--- src/rtl/gol_pattern_loader.sv ---
`default_nettype none
// +----------------------------------------------------------------------------+
// | gol_pattern_loader: serial seed stream -> flat initialState + initialize  |
// | Rev 1.0 - initial release                                                  |
// +----------------------------------------------------------------------------+
module gol_pattern_loader #(
  parameter int ROWS = 8,
  parameter int COLS = 8,
  localparam int N    = ROWS * COLS,
  localparam int IDXW = (N > 1) ? $clog2(N) : 1
) (
  input  logic            clk,
  input  logic            reset,
  input  logic            start,
  input  logic            abort,
  input  logic            bit_in,
  input  logic            bit_valid,
  output logic            bit_ready,
  output logic [N-1:0]    initialState,
  output logic            initialize,
  output logic            busy,
  output logic            done,
  output logic [IDXW-1:0] load_idx
);

  localparam logic [1:0] S_IDLE   = 2'd0;
  localparam logic [1:0] S_LOAD   = 2'd1;
  localparam logic [1:0] S_COMMIT = 2'd2;

  localparam logic [IDXW-1:0] LAST_IDX = IDXW'(N - 1);

  logic [1:0]      state_q, state_d;
  logic [IDXW-1:0] idx_q, idx_d;
  logic [N-1:0]    vec_q, vec_d;
  logic            init_q, init_d;
  logic            busy_q, busy_d;
  logic            done_q, done_d;
  logic            xfer;

  assign bit_ready = (state_q == S_LOAD);
  // abort wins over a same-cycle handshake, so that bit is never written
  assign xfer      = bit_ready && bit_valid && !abort;

  always_ff @(posedge clk or posedge reset) begin
    if (reset) begin
      state_q <= S_IDLE;
      idx_q   <= '0;
      vec_q   <= '0;
      init_q  <= 1'b0;
      busy_q  <= 1'b0;
      done_q  <= 1'b0;
    end else begin
      state_q <= state_d;
      idx_q   <= idx_d;
      vec_q   <= vec_d;
      init_q  <= init_d;
      busy_q  <= busy_d;
      done_q  <= done_d;
    end
  end

  always_comb begin
    state_d = state_q;
    case (state_q)
      S_IDLE: begin
        if (start) state_d = S_LOAD;
      end
      S_LOAD: begin
        if (abort)                    state_d = S_IDLE;
        else if (xfer && idx_q == LAST_IDX) state_d = S_COMMIT;
      end
      S_COMMIT: state_d = S_IDLE;
      default:  state_d = S_IDLE;
    endcase
  end

  // Registered outputs are derived from the next state so they line up with it
  always_comb begin
    idx_d  = idx_q;
    vec_d  = vec_q;
    init_d = (state_d != S_IDLE);
    busy_d = (state_d != S_IDLE);
    done_d = (state_q == S_COMMIT);
    if (state_q == S_IDLE && start) begin
      idx_d = '0;
    end
    if (xfer) begin
      vec_d[idx_q] = bit_in;
      idx_d        = (idx_q == LAST_IDX) ? '0 : idx_q + IDXW'(1);
    end
  end

  assign initialState = vec_q;
  assign initialize   = init_q;
  assign busy         = busy_q;
  assign done         = done_q;
  assign load_idx     = idx_q;

endmodule
`default_nettype wire

--- config.mk ---
export PLATFORM = asap7
export DESIGN_NAME = gol_pattern_loader
export DESIGN_NICKNAME = d
export VERILOG_FILES = /design/src/rtl/gol_pattern_loader.sv
export SDC_FILE = /design/constraint.sdc
export NUM_CORES = 1
export LEC_CHECK = 0
export BUFFER_PORTS_ARGS = -buffer_cell BUFx2_ASAP7_75t_R
export CORE_UTILIZATION = 61
export CORNER = BC
export DETAILED_ROUTE_END_ITERATION = 7
export GPL_TIMING_DRIVEN = 0
export PLACE_DENSITY = 0.89
export SLEW_MARGIN = 5
export SYNTH_ARGS = -nofsm -noshare
export SYNTH_HDL_FRONTEND = slang
export SYNTH_SLANG_ARGS = --single-unit
--- constraint.sdc ---
# times in ps, capacitances in fF
create_clock -name clk -period 270 [get_ports clk]
set_input_delay 13.5 -clock clk [delete_from_list [all_inputs] [get_ports clk]]
set_output_delay 13.5 -clock clk [all_outputs]
set_load 3 [all_outputs]
Yosys cells after proc, flatten, opt, wreduce, memory -nomap -nowiden:

Cells that the tools add are included.

* equal/unequal tests: 3
* order comparisons: 2
* mux-type cells: 10
* shift-type cells: 0
* $add $sub $neg: 1
* divide/modulo/power cells: 0
* reduce and logical (&&, ||, !) cells: 9
* $mul: 0
* bitwise logic cells: 0

Operators with widths (count)
* bitwise mux 64 bit: 1
* two-way mux 6 bit: 3
* < comparator 6 x 7 -> 1 bit (second input constant): 1
* adder 6 x 1 -> 6 bit (second input constant): 1
* demux 1 bit (select 6 bit): 1
* equality test 6 bit (second input constant): 1
* >= comparator 6 x 1 -> 1 bit (second input constant): 1
* two-way mux 2 bit: 3
* logical AND 1 bit: 5
* case mux 2 bit (2 select lines): 1
* nonzero test 2 bit: 2
* equality test 2 x 1 -> 1 bit (second input constant): 1
* equality test 2 bit (second input constant): 1
* logical NOT 2 bit: 1
* logical NOT 1 bit: 1
* two-way mux 1 bit: 1

* output and inout port bits: 74
* input port bits: 6
* RAM bits: 0
* latch bits: 0
* word-level logic and storage cells: 30
* memories: 0
* memory bits (read-only): 0
* bits in registers: 74

Longest topological paths before layout:

Gate-level depths: netlist of run 1.

* depth in word-level cells: 8
* mapped depth: 7
* gate-level depth less buffers: 4

Least setup slack after synthesis of run 1:

OpenSTA, ideal clock, no wires.

* path kind: reg2reg
* from: register state_q[0]
* to: register vec_q[41] (netlist: initialState[41])
* arrival time: 177.1 ps
* path slack: 78.3 ps
* stages on the path, launching flop included: 6
* path buffers: 1
* period minus slack after synthesis: 191.7 ps
* path through: DFFASRHQNx1 -> INVx1 -> AND5x2 -> BUFx2 -> AND4x1 -> OA21x2

* word-level cells in the longest chain between the ends: 3

Ends and longest elaborated chain
* start, declared: RTL line 32 `logic [1:0] state_q, state_d;`
* start signal, assigned: RTL line 53 `state_q <= state_d;`
* equality test 2 x 1 -> 1 bit: RTL line 40 `assign bit_ready = (state_q == S_LOAD);`
* logical AND 1 bit (2 in series): RTL line 42 `assign xfer = bit_ready && bit_valid && !abort;`
* end signal, assigned: RTL line 55 `vec_q <= vec_d;`
* end, declared: RTL line 34 `logic [N-1:0] vec_q, vec_d;`

Every way passes these cells.
A chain may end at the register's enable or synchronous reset.

Worst setup path after layout of run 1:

Ends and elaborated chain as after synthesis.

==> flow_summary.toml, run 1 <==
[outcome]
result_of_the_run = "finished, final reports clean"

[sta]
final_report_hold_violation_count = 0
finalWorstPathRequiredPeriod_ps = 217
maxClockFrequency_ghz = 4.60
tightest_pin_transition_ps = 130
grt_setup_unrepaired = "false"
final.setup_skew_ps = 4.62
final_max_slew_viol_count = 0
final-setup-viol-count = 0
slew_headroom_pct = 59.4
setup-tns-final_ps = 0
final_min_period_over_clock_period_pct = 80.5

[cells_and_area]
area_delta_synth_final_pct = 21.9
layout.cells.most_common_list = "BUFx2, INVx1, DFFASRHQNx1, TIEHIx1, OA21x2"
multiInputGateArea_um2 = 24.6
layout-drive-gt1-share_pct = 36.0
final_nets = 617
layout_commonest_cell = "BUFx2"
final_instance_area_um2 = 72.4
ff_latch_area_um2 = 28.1
diodes = 0
fillerInstances = 505

[yosys]
synthesis.area_per_instance_um2 = 0.134
ys_seq_elements = 74
synth.top_cell.area_share_pct = 47.2
mappedNetlistArea_um2 = 59.4
synth_compound_area_share_pct = 12.2
synth_largest_area_cell = "DFFASRHQNx1"
synthTopCellsByArea = "DFFASRHQNx1, OA21x2, OR4x1"
synth_warnings = 1
post_synth_xor_area_fraction_pct = 0
synthSimpleGateAreaFrac_pct = 29.1
main_combinational_cell_family_by_area_after_synthesis = "simple AND/OR/NAND/NOR gates"
synth_fa_ha_area_share_pct = 0
netlist_instances = 444
synth_sequential_area_ratio_pct = 47.2
synth_cell_type_count = 25

[global_route]
grt.overflow.total = 0
grt_first_pass_wirelength_um = 2210
groute.usage.overall_pct = 12.5
grt_max_degree = 40
first_global_vias = 4437

[critical_path]
worstPathMaxFanout = 10
worst-endpoint-arrival_ps = 252
worstReg2RegEnd = "initialState[41]$_DFFE_PP0P_"
worstSetupEndpointType = "register"
crit_type = "reg2reg"
startpoint = "state_q[0]$_DFF_PP0_"
reg2reg_depth = 5
r2r_startpoint = "state_q[0]$_DFF_PP0_"
rrSetupSlack_ps = 53
critPathLaunchType = "register"
worst-endpoint-required_ps = 305

[route]
route.detailed.vias_per_inst = 7.27
route.detailed.wl_per_inst_um = 2.04
via_count = 5002
drtIter0Drc = 161
route.detailed.drc = 0
firstDrtPassIters = 4
final_antenna_net_count = 0
wl_um = 1400

[place]
finalWeightedCongestion = 0.595
dp_hpwl_um = 1030
port_buffers = 78
detailed_place.area_um2 = 70.7

[hold_path]
hp-start = "abort"
min_path_cells = 4
end_point_of_the_most_critical_hold_path = "busy$_DFF_PP0_"
min_path_type = "in2reg"

[power]
irDropWorstVdd_mv = 3.35
power_leakage_uw = 0.0382
p_per_area_mw_per_mm2 = 9570

[die]
die_width_um = 11.9
fp-row-count = 36
initial_core_utilization_pct = 62.2
core-area_um2 = 95.5
io_pins = 80
die_area_um2 = 141
die_h_um = 11.9

[clock_network]
cts_max_level = 3
cts-buffers-inserted = 9
clock_path_buffers = 2
clock_transition_at_path_regs_ps = 28
postCtsResizedCells = 0
cts_root_buffer = "BUFx2"
clk-insertion-delay-late_ps = 48
numClockSinks = 74
tritoncts = "built"

[job]
max-cap-violations = 0
stage by stage:
stage	hold WS, ps	total power (µW)	worst slack, ps	std cells	utilization (%)
final	7.91	693	52.7	688	75.8
after global routing	7.53	710	47.9	688	75.8
after CTS	0.632	688	57.4	686	75.6
after detailed placement	42.2	456	62.4	668	74.0
after global placement	48.9	452	64.1	667	73.7
after floorplan	38.9	412	78.3	517	-
flip-flops by register name (all words and copies together) (netlist names):
register,cells
initialState,64
load_idx,6
state_q,2
busy,1
done,1
how the worst max path moves through the flow:
stage / to / cells past startpoint
finish: initialState[41]$_DFFE_PP0P_ / 5
global placement: initialState[48]$_DFFE_PP0P_ / 5
detailed placement: initialState[41]$_DFFE_PP0P_ / 5
floorplan: initialState[41]$_DFFE_PP0P_ / 5
CTS: initialState[56]$_DFFE_PP0P_ / 5
global route: initialState[8]$_DFFE_PP0P_ / 5
synthesized netlist by cell type (all sizes together):
cell	number
NOR2	11
TIEHI	1
AND3	48
OR5	6
OR2	3
BUF	41
AO21	2
OR3	18
OA21	65
NAND2	5
DFFASRHQN	74
OR4	57
OAI21	3
INV	78
AO32	1
AND4	20
AND5	3
AND2	8
layout make-up:
cell class | count | area share [%]
repair buffers | 83 | 8.70
multi-input cells | 250 | 33.9
tie cells | 74 | 4.47
well taps | 72 | 2.90
inverters | 78 | 4.79
clock buffers | 13 | 1.53
plain buffers | 41 | 4.53
flip-flops and latches | 74 | 38.8
clock inverters | 3 | 0.383
layer usage:
layer  up-vias  global-route usage, %  wire length [µm]
M1        1795                      -                 -
M2        2575                   29.3               417
M3         556                   25.1               685
M4          74                   2.91               236
M5           2                   4.04                60
M6           0                      0                 1
M7           -                      0                 0
where the power goes:
part | switching, µW | leakage, µW | internal, µW
Combinational | 109 | 0.0297 | 62.3
Sequential | 8.42 | 0.00753 | 271
Clock | 151 | 0.000962 | 91.5
logic make-up after synthesis:
family | count (synthesis)
buffers and inverters | 119
AOI/OAI and AO/OA | 71
DFF | 74
and+or+nand+nor | 179
other | 1
worst max-delay path, cell delays in order (launching register included):
cell         delay [ps]
DFFASRHQNx1          63
INVx1                27
AND5x2               41
BUFx2                30
AND4x1               25
OA21x2               16
repair_timing:
action	4_1_cts	5_1_grt
hold endpoints to repair	35	2
hold buffers	2	2
setup buffers	0	0
(Power assumes the default switching activity.)
==> run 2, diff against run 1 <==
--- a/config.mk
+++ b/config.mk
@@ -5,12 +5,13 @@
 export SDC_FILE = /design/constraint.sdc
 export NUM_CORES = 1
 export LEC_CHECK = 0
+export ABC_AREA = 1
 export BUFFER_PORTS_ARGS = -buffer_cell BUFx2_ASAP7_75t_R
-export CORE_UTILIZATION = 61
+export CORE_UTILIZATION = 57
 export CORNER = BC
 export DETAILED_ROUTE_END_ITERATION = 7
 export GPL_TIMING_DRIVEN = 0
-export PLACE_DENSITY = 0.89
+export PLACE_DENSITY = 0.84
 export SLEW_MARGIN = 5
 export SYNTH_ARGS = -nofsm -noshare
 export SYNTH_HDL_FRONTEND = slang
==> constraint.sdc (replaced) <==
# times in ps, capacitances in fF
create_clock -name clk -period 210 [get_ports clk]
set_input_delay 10.5 -clock clk [delete_from_list [all_inputs] [get_ports clk]]
set_output_delay 10.5 -clock clk [all_outputs]
set_load 3 [all_outputs]
==> run 2 against run 1 <==
Synthesized cell count grew 0.23%. Area after synthesis grew 6.1%. Sequential power grew 27%.
==> flow_summary.toml, run 2 <==
[global_route]
grt.overflow.total = 0
first_global_vias = 4155
grt_first_pass_wirelength_um = 1940
grt_max_degree = 39
groute.usage.overall_pct = 9.88

[critical_path]
worst-endpoint-required_ps = 243
worstSetupEndpointType = "register"
critPathLaunchType = "register"
critical_path.cell_chain = "INVx3, NOR3x2, NAND2x2, NOR2x2, NAND2x1, NAND2x1, OAI21x1"
crit_type = "reg2reg"
worstPathMaxFanout = 9
critical_path.most_common_cell = "NAND2x1"
worst-endpoint-arrival_ps = 235
cpPeakStageDelay_ps = 62
timing.critical_path.slowest_stage_cell = "DFFASRHQNx1"

[cells_and_area]
final_nets = 622
diodes = 0
layout.cells.most_common_list = "BUFx2, NAND2x1, INVx1"
area_delta_synth_final_pct = 21.5
layout-drive-gt1-share_pct = 29.1
fillerInstances = 578
largest_reg_flops = 64
ff_latch_area_um2 = 28.1
layout_commonest_cell = "BUFx2"
multiInputGateArea_um2 = 27.9

[job]
max-cap-violations = 0

[clock_network]
postCtsResizedCells = 0
cts-buffers-inserted = 9
tritoncts = "built"
cts.repair_timing.setup_buffer_count = 0
clk-insertion-delay-late_ps = 47
cts_root_buffer = "BUFx2"
clock_path_buffers = 2
cts_hold_repair.buffers = 6
cts_max_level = 3
numClockSinks = 74
clock_transition_at_path_regs_ps = 26

[die]
die_area_um2 = 157
fp-row-count = 38
die_h_um = 12.5
die_width_um = 12.5
initial_core_utilization_pct = 58.6
io_pins = 80
core-area_um2 = 107

[yosys]
synthTopCellsByArea = "DFFASRHQNx1, OAI21x1, NAND2x1"
dominantRegCellSynth = "DFFASRHQNx1"
post_synth_most_frequent_cells = "NAND2x1, INVx1, DFFASRHQNx1, OAI21x1, NAND3x1"
synth_largest_area_cell = "DFFASRHQNx1"
synthArstFlopShare_pct = 100
synth_sequential_area_ratio_pct = 44.5
synth.top_cell.area_share_pct = 44.5
synth_warnings = 1
synthMostInstantiatedCell = "NAND2x1"
netlist_instances = 445
ys_seq_elements = 74
synth_cell_type_count = 29
mappedNetlistArea_um2 = 63.0
synthesis.area_per_instance_um2 = 0.142

[power]
power.internal_uw = 560
pwr-share-comb_pct = 22.4
p_clk_share_pct = 37.7
post-layout-total-power_uw = 885
power_leakage_uw = 0.0408
p_per_area_mw_per_mm2 = 11600
power_frac_seq_pct = 40.0
irDropWorstVdd_mv = 5.58
power_switching_share_pct = 36.7
p_sw_uw = 325

[place]
port_buffers = 78
dp_hpwl_um = 941
post_placement_setup_slack_ps = 13.9
finalWeightedCongestion = 0.563

[outcome]
result_of_the_run = "finished, final reports clean"

[sta]
final.setup_skew_ps = 3.42
final_max_slew_viol_count = 0
finalWorstSetupSlack_ps = 7.88
final-setup-viol-count = 0
setup-tns-final_ps = 0
finalWorstPathRequiredPeriod_ps = 202
final_report_hold_violation_count = 0
maxClockFrequency_ghz = 4.95
slew_headroom_pct = 59.2
final_min_period_over_clock_period_pct = 96.2
grt_setup_unrepaired = "false"
tightest_pin_transition_ps = 131

[route]
final_antenna_net_count = 0
via_count = 4357
wl_um = 1190
route.detailed.wl_per_inst_um = 1.71
firstDrtPassIters = 4
drtIter0Drc = 97
route.detailed.vias_per_inst = 6.25
route.detailed.drc = 0

[hold_path]
min_path_type = "in2async"
run 2: cell types whose count changed after synthesis, moves of 7 or more:
cell / change
OR3x1: -18
BUFx2: -25
OAI21x1: +71
NAND2x1: +78
NOR2x1: +7
NAND2x2: +7
NOR2x2: +8
AND3x1: -31
NAND3x1: +18
AND4x1: -20
OA21x2: -58
OR4x1: -56
run 2: logic make-up after synthesis:
logic type | count (synthesis) | synth area share, %
flip-flops | 74 | 44.5
other | 1 | 0.0694
AO/OA/AOI/OAI | 89 | 16.2
AND/OR/NAND/NOR | 165 | 28.2
buffers and inverters | 116 | 11.0
run 2: power by group through the flow:
stage	logic, µW	clock network, µW	registers (µW)
final	198	333	354
after global routing	207	352	354
after CTS	197	336	354
after detailed placement	194	0	365
after global placement	189	0	366
after floorplan	153	0	365
run 2: area by class of cell:
| class | instances | share of cell area, % |
|---|---|---|
| plain buffers | 22 | 2.97 |
| clock buffers | 15 | 1.90 |
| clock inverters | 1 | 0.0952 |
| inverters | 94 | 6.13 |
| multi-input cells | 254 | 36.5 |
| flip-flops and latches | 74 | 36.6 |
| well taps | 76 | 2.90 |
| tie cells | 74 | 4.23 |
| repair buffers | 87 | 8.61 |
run 2: critical path, delay by kind of cell, from the launching register on:
| kind | cells | cell delay (ps) |
|---|---|---|
| simple gates | 5 | 102 |
| flops | 1 | 62 |
| buf+inv | 1 | 13 |
| compound gates | 1 | 7 |
run 2: final timing paths:
kind | end | start | cells past startpoint | slack [ps]
worst max-delay path | initialState[57]$_DFFE_PP0P_ | state_q[1]$_DFF_PP0_ | 7 | 8
worst min-delay path | initialState[11]$_DFFE_PP0P_ | reset | 4 | 10
worst max register to register | initialState[57]$_DFFE_PP0P_ | state_q[1]$_DFF_PP0_ | 7 | 8
worst min register to register | initialState[62]$_DFFE_PP0P_ | initialState[62]$_DFFE_PP0P_ | 3 | 45
max in group asynchronous | done$_DFF_PP0_ | reset | 5 | 126
min in group clk | busy$_DFF_PP0_ | abort | 4 | 12
run 2: through the flow:
step           instances  cell area, µm²  hold slack [ps]  utilization (%)
2_1_floorplan        518            66.2             27.3                -
3_3_place_gp         672            74.1             38.6             68.9
3_5_place_dp         673            74.4             39.1             69.2
4_1_cts              695            76.4            0.374             71.1
5_1_grt              697            76.5             9.55             71.2
6_report             697            76.5             10.3             71.2
run 2: per-layer routing:
metal / GRT usage [%] / wire length (µm) / up-vias
M7: 0 / 0 / -
M6: 0 / 0 / 0
M5: 4.36 / 66 / 0
M4: 2.60 / 128 / 57
M3: 20.0 / 589 / 280
M2: 21.7 / 409 / 2402
M1: - / - / 1618
==> run 3, diff against run 2 <==
--- a/config.mk
+++ b/config.mk
@@ -7,11 +7,11 @@
 export LEC_CHECK = 0
 export ABC_AREA = 1
 export BUFFER_PORTS_ARGS = -buffer_cell BUFx2_ASAP7_75t_R
-export CORE_UTILIZATION = 57
+export CORE_UTILIZATION = 45
 export CORNER = BC
 export DETAILED_ROUTE_END_ITERATION = 7
 export GPL_TIMING_DRIVEN = 0
-export PLACE_DENSITY = 0.84
+export PLACE_DENSITY = 0.69
 export SLEW_MARGIN = 5
 export SYNTH_ARGS = -nofsm -noshare
 export SYNTH_HDL_FRONTEND = slang
==> run 3 against run 2 <==
Register-to-register slack improved by 6 ps. Non-clock buffer count down 3. First-iteration DRC count down 26%.
==> flow_summary.toml, run 3 (synthesis results as in run 2) <==
[job]
max-cap-violations = 0

[sta]
finalWorstPathRequiredPeriod_ps = 196
final_min_period_over_clock_period_pct = 93.5
final_max_slew_viol_count = 0
grt_setup_unrepaired = "false"
setup-tns-final_ps = 0
final_report_hold_violation_count = 0
final.setup_skew_ps = 2.73
tightest_pin_transition_ps = 133
maxClockFrequency_ghz = 5.09
final-setup-viol-count = 0
finalWorstSetupSlack_ps = 13.6
slew_headroom_pct = 58.5

[global_route]
groute.usage.overall_pct = 8.01
first_global_vias = 3987
grt_first_pass_wirelength_um = 1960
grt.overflow.total = 0
grt_max_degree = 39

[cells_and_area]
final_nets = 619
largest_reg_flops = 64
layout-drive-gt1-share_pct = 28.8
diodes = 0
area_delta_synth_final_pct = 22.6
final_instance_area_um2 = 77.2
layout_commonest_cell = "BUFx2"
layout.cells.most_common_list = "BUFx2, NAND2x1, INVx1"
final_std_cells_w_o_fill = 704

[die]
io_pins = 80
fp-row-count = 43
die_width_um = 13.8
initial_core_utilization_pct = 46.1
die_h_um = 13.8
die_area_um2 = 191
core-area_um2 = 137

[route]
routedLengthm2_um = 457
route.detailed.wl_per_inst_um = 1.72
dr_wl_m4_um = 98
via_count = 4194
final_antenna_net_count = 0
firstDrtPassIters = 3
route.detailed.vias_per_inst = 5.96
drtIter0Drc = 72
wl_m3_um = 613
route.detailed.drc = 0
wl_um = 1210

[power]
p_per_area_mw_per_mm2 = 12600
power_leakage_uw = 0.0416
irDropWorstVdd_mv = 4.70
post-layout-total-power_uw = 976

[clock_network]
numClockSinks = 74
cts_max_level = 3
clock_transition_at_path_regs_ps = 17
clk-insertion-delay-late_ps = 47
tritoncts = "built"
cts_root_buffer = "BUFx4"
clock_path_buffers = 2
cts-buffers-inserted = 9

[place]
placedCellCount = 683
dp_hpwl_um = 965
port_buffers = 78
finalWeightedCongestion = 0.544
detailed_place.area_um2 = 74.7
post_placement_setup_slack_ps = 10.1

[critical_path]
worst-endpoint-required_ps = 244
crit_type = "reg2reg"
worstPathMaxFanout = 10
worstSetupEndpointType = "register"
worst-endpoint-arrival_ps = 230
r2r_startpoint = "state_q[1]$_DFF_PP0_"
startpoint = "state_q[1]$_DFF_PP0_"
critPathLaunchType = "register"

[hold_path]
hp-start = "bit_in"
min_path_type = "in2reg"

[outcome]
result_of_the_run = "finished, final reports clean"
## run 3: power breakdown
| part | total (µW) | switching, µW | leakage [µW] | internal [µW] |
|---|---|---|---|---|
| Clock | 425 | 189 | 0.00173 | 236 |
| Combinational | 196 | 135 | 0.0322 | 60.6 |
| Sequential | 355 | 8.23 | 0.00769 | 347 |
## run 3: through the flow
step                      hold WS (ps)  util (%)
after floorplan                   27.3         -
after global placement            39.7      54.4
after detailed placement          39.8      54.7
after CTS                        0.499      56.4
after global routing            0.0581      56.5
final                             1.53      56.5
## run 3: final cells by class
type,count,area (µm²)
sequential,74,28.1
buffer,22,2.27
clock buffer,14,1.91
inverter,94,4.69
tap,86,2.51
tie,74,3.24
timing repair buffer,84,6.44
clock inverter,2,0.175
fill,750,59.4
multi-input combinational,254,27.9
## run 3: final timing paths
| check | endpoint | slack [ps] | cells after the start |
|---|---|---|---|
| max in group asynchronous | initialState[18]$_DFFE_PP0P_ | 136 | 4 |
| max | initialState[56]$_DFFE_PP0P_ | 14 | 7 |
| min in group asynchronous | initialState[1]$_DFFE_PP0P_ | 2 | 3 |
| max reg2reg | initialState[56]$_DFFE_PP0P_ | 14 | 7 |
| min reg2reg | initialState[62]$_DFFE_PP0P_ | 45 | 3 |
| min | initialState[63]$_DFFE_PP0P_ | 2 | 4 |
## run 3: routing by layer
metal | track usage (%) | vias to the layer above | part of all wire, %
M7 | 0 | - | 0
M3 | 16.1 | 206 | 51
M2 | 17.8 | 2321 | 38
M5 | 2.82 | 0 | 3.7
M1 | - | 1611 | -
M4 | 2.58 | 56 | 8.1
M6 | 0 | 0 | 0
## run 3: what timing repair did
| action | in CTS | in global routing |
|---|---|---|
| endpoints found under the hold margin | 44 | 0 |
| setup buffers | 0 | 1 |
| hold buffers | 4 | 0 |
| resized for setup | 0 | 0 |
| setup endpoints to repair | 0 | 1 |
## run 3: worst max-delay path, cell delays in order (launching register included)
cell and delay [ps]:
DFFASRHQNx1 55, BUFx6f 20, NAND2x2 12, NOR3x2 20, BUFx12f 23, NAND3x2 23, OAI21x1 12, NAND2x1 11
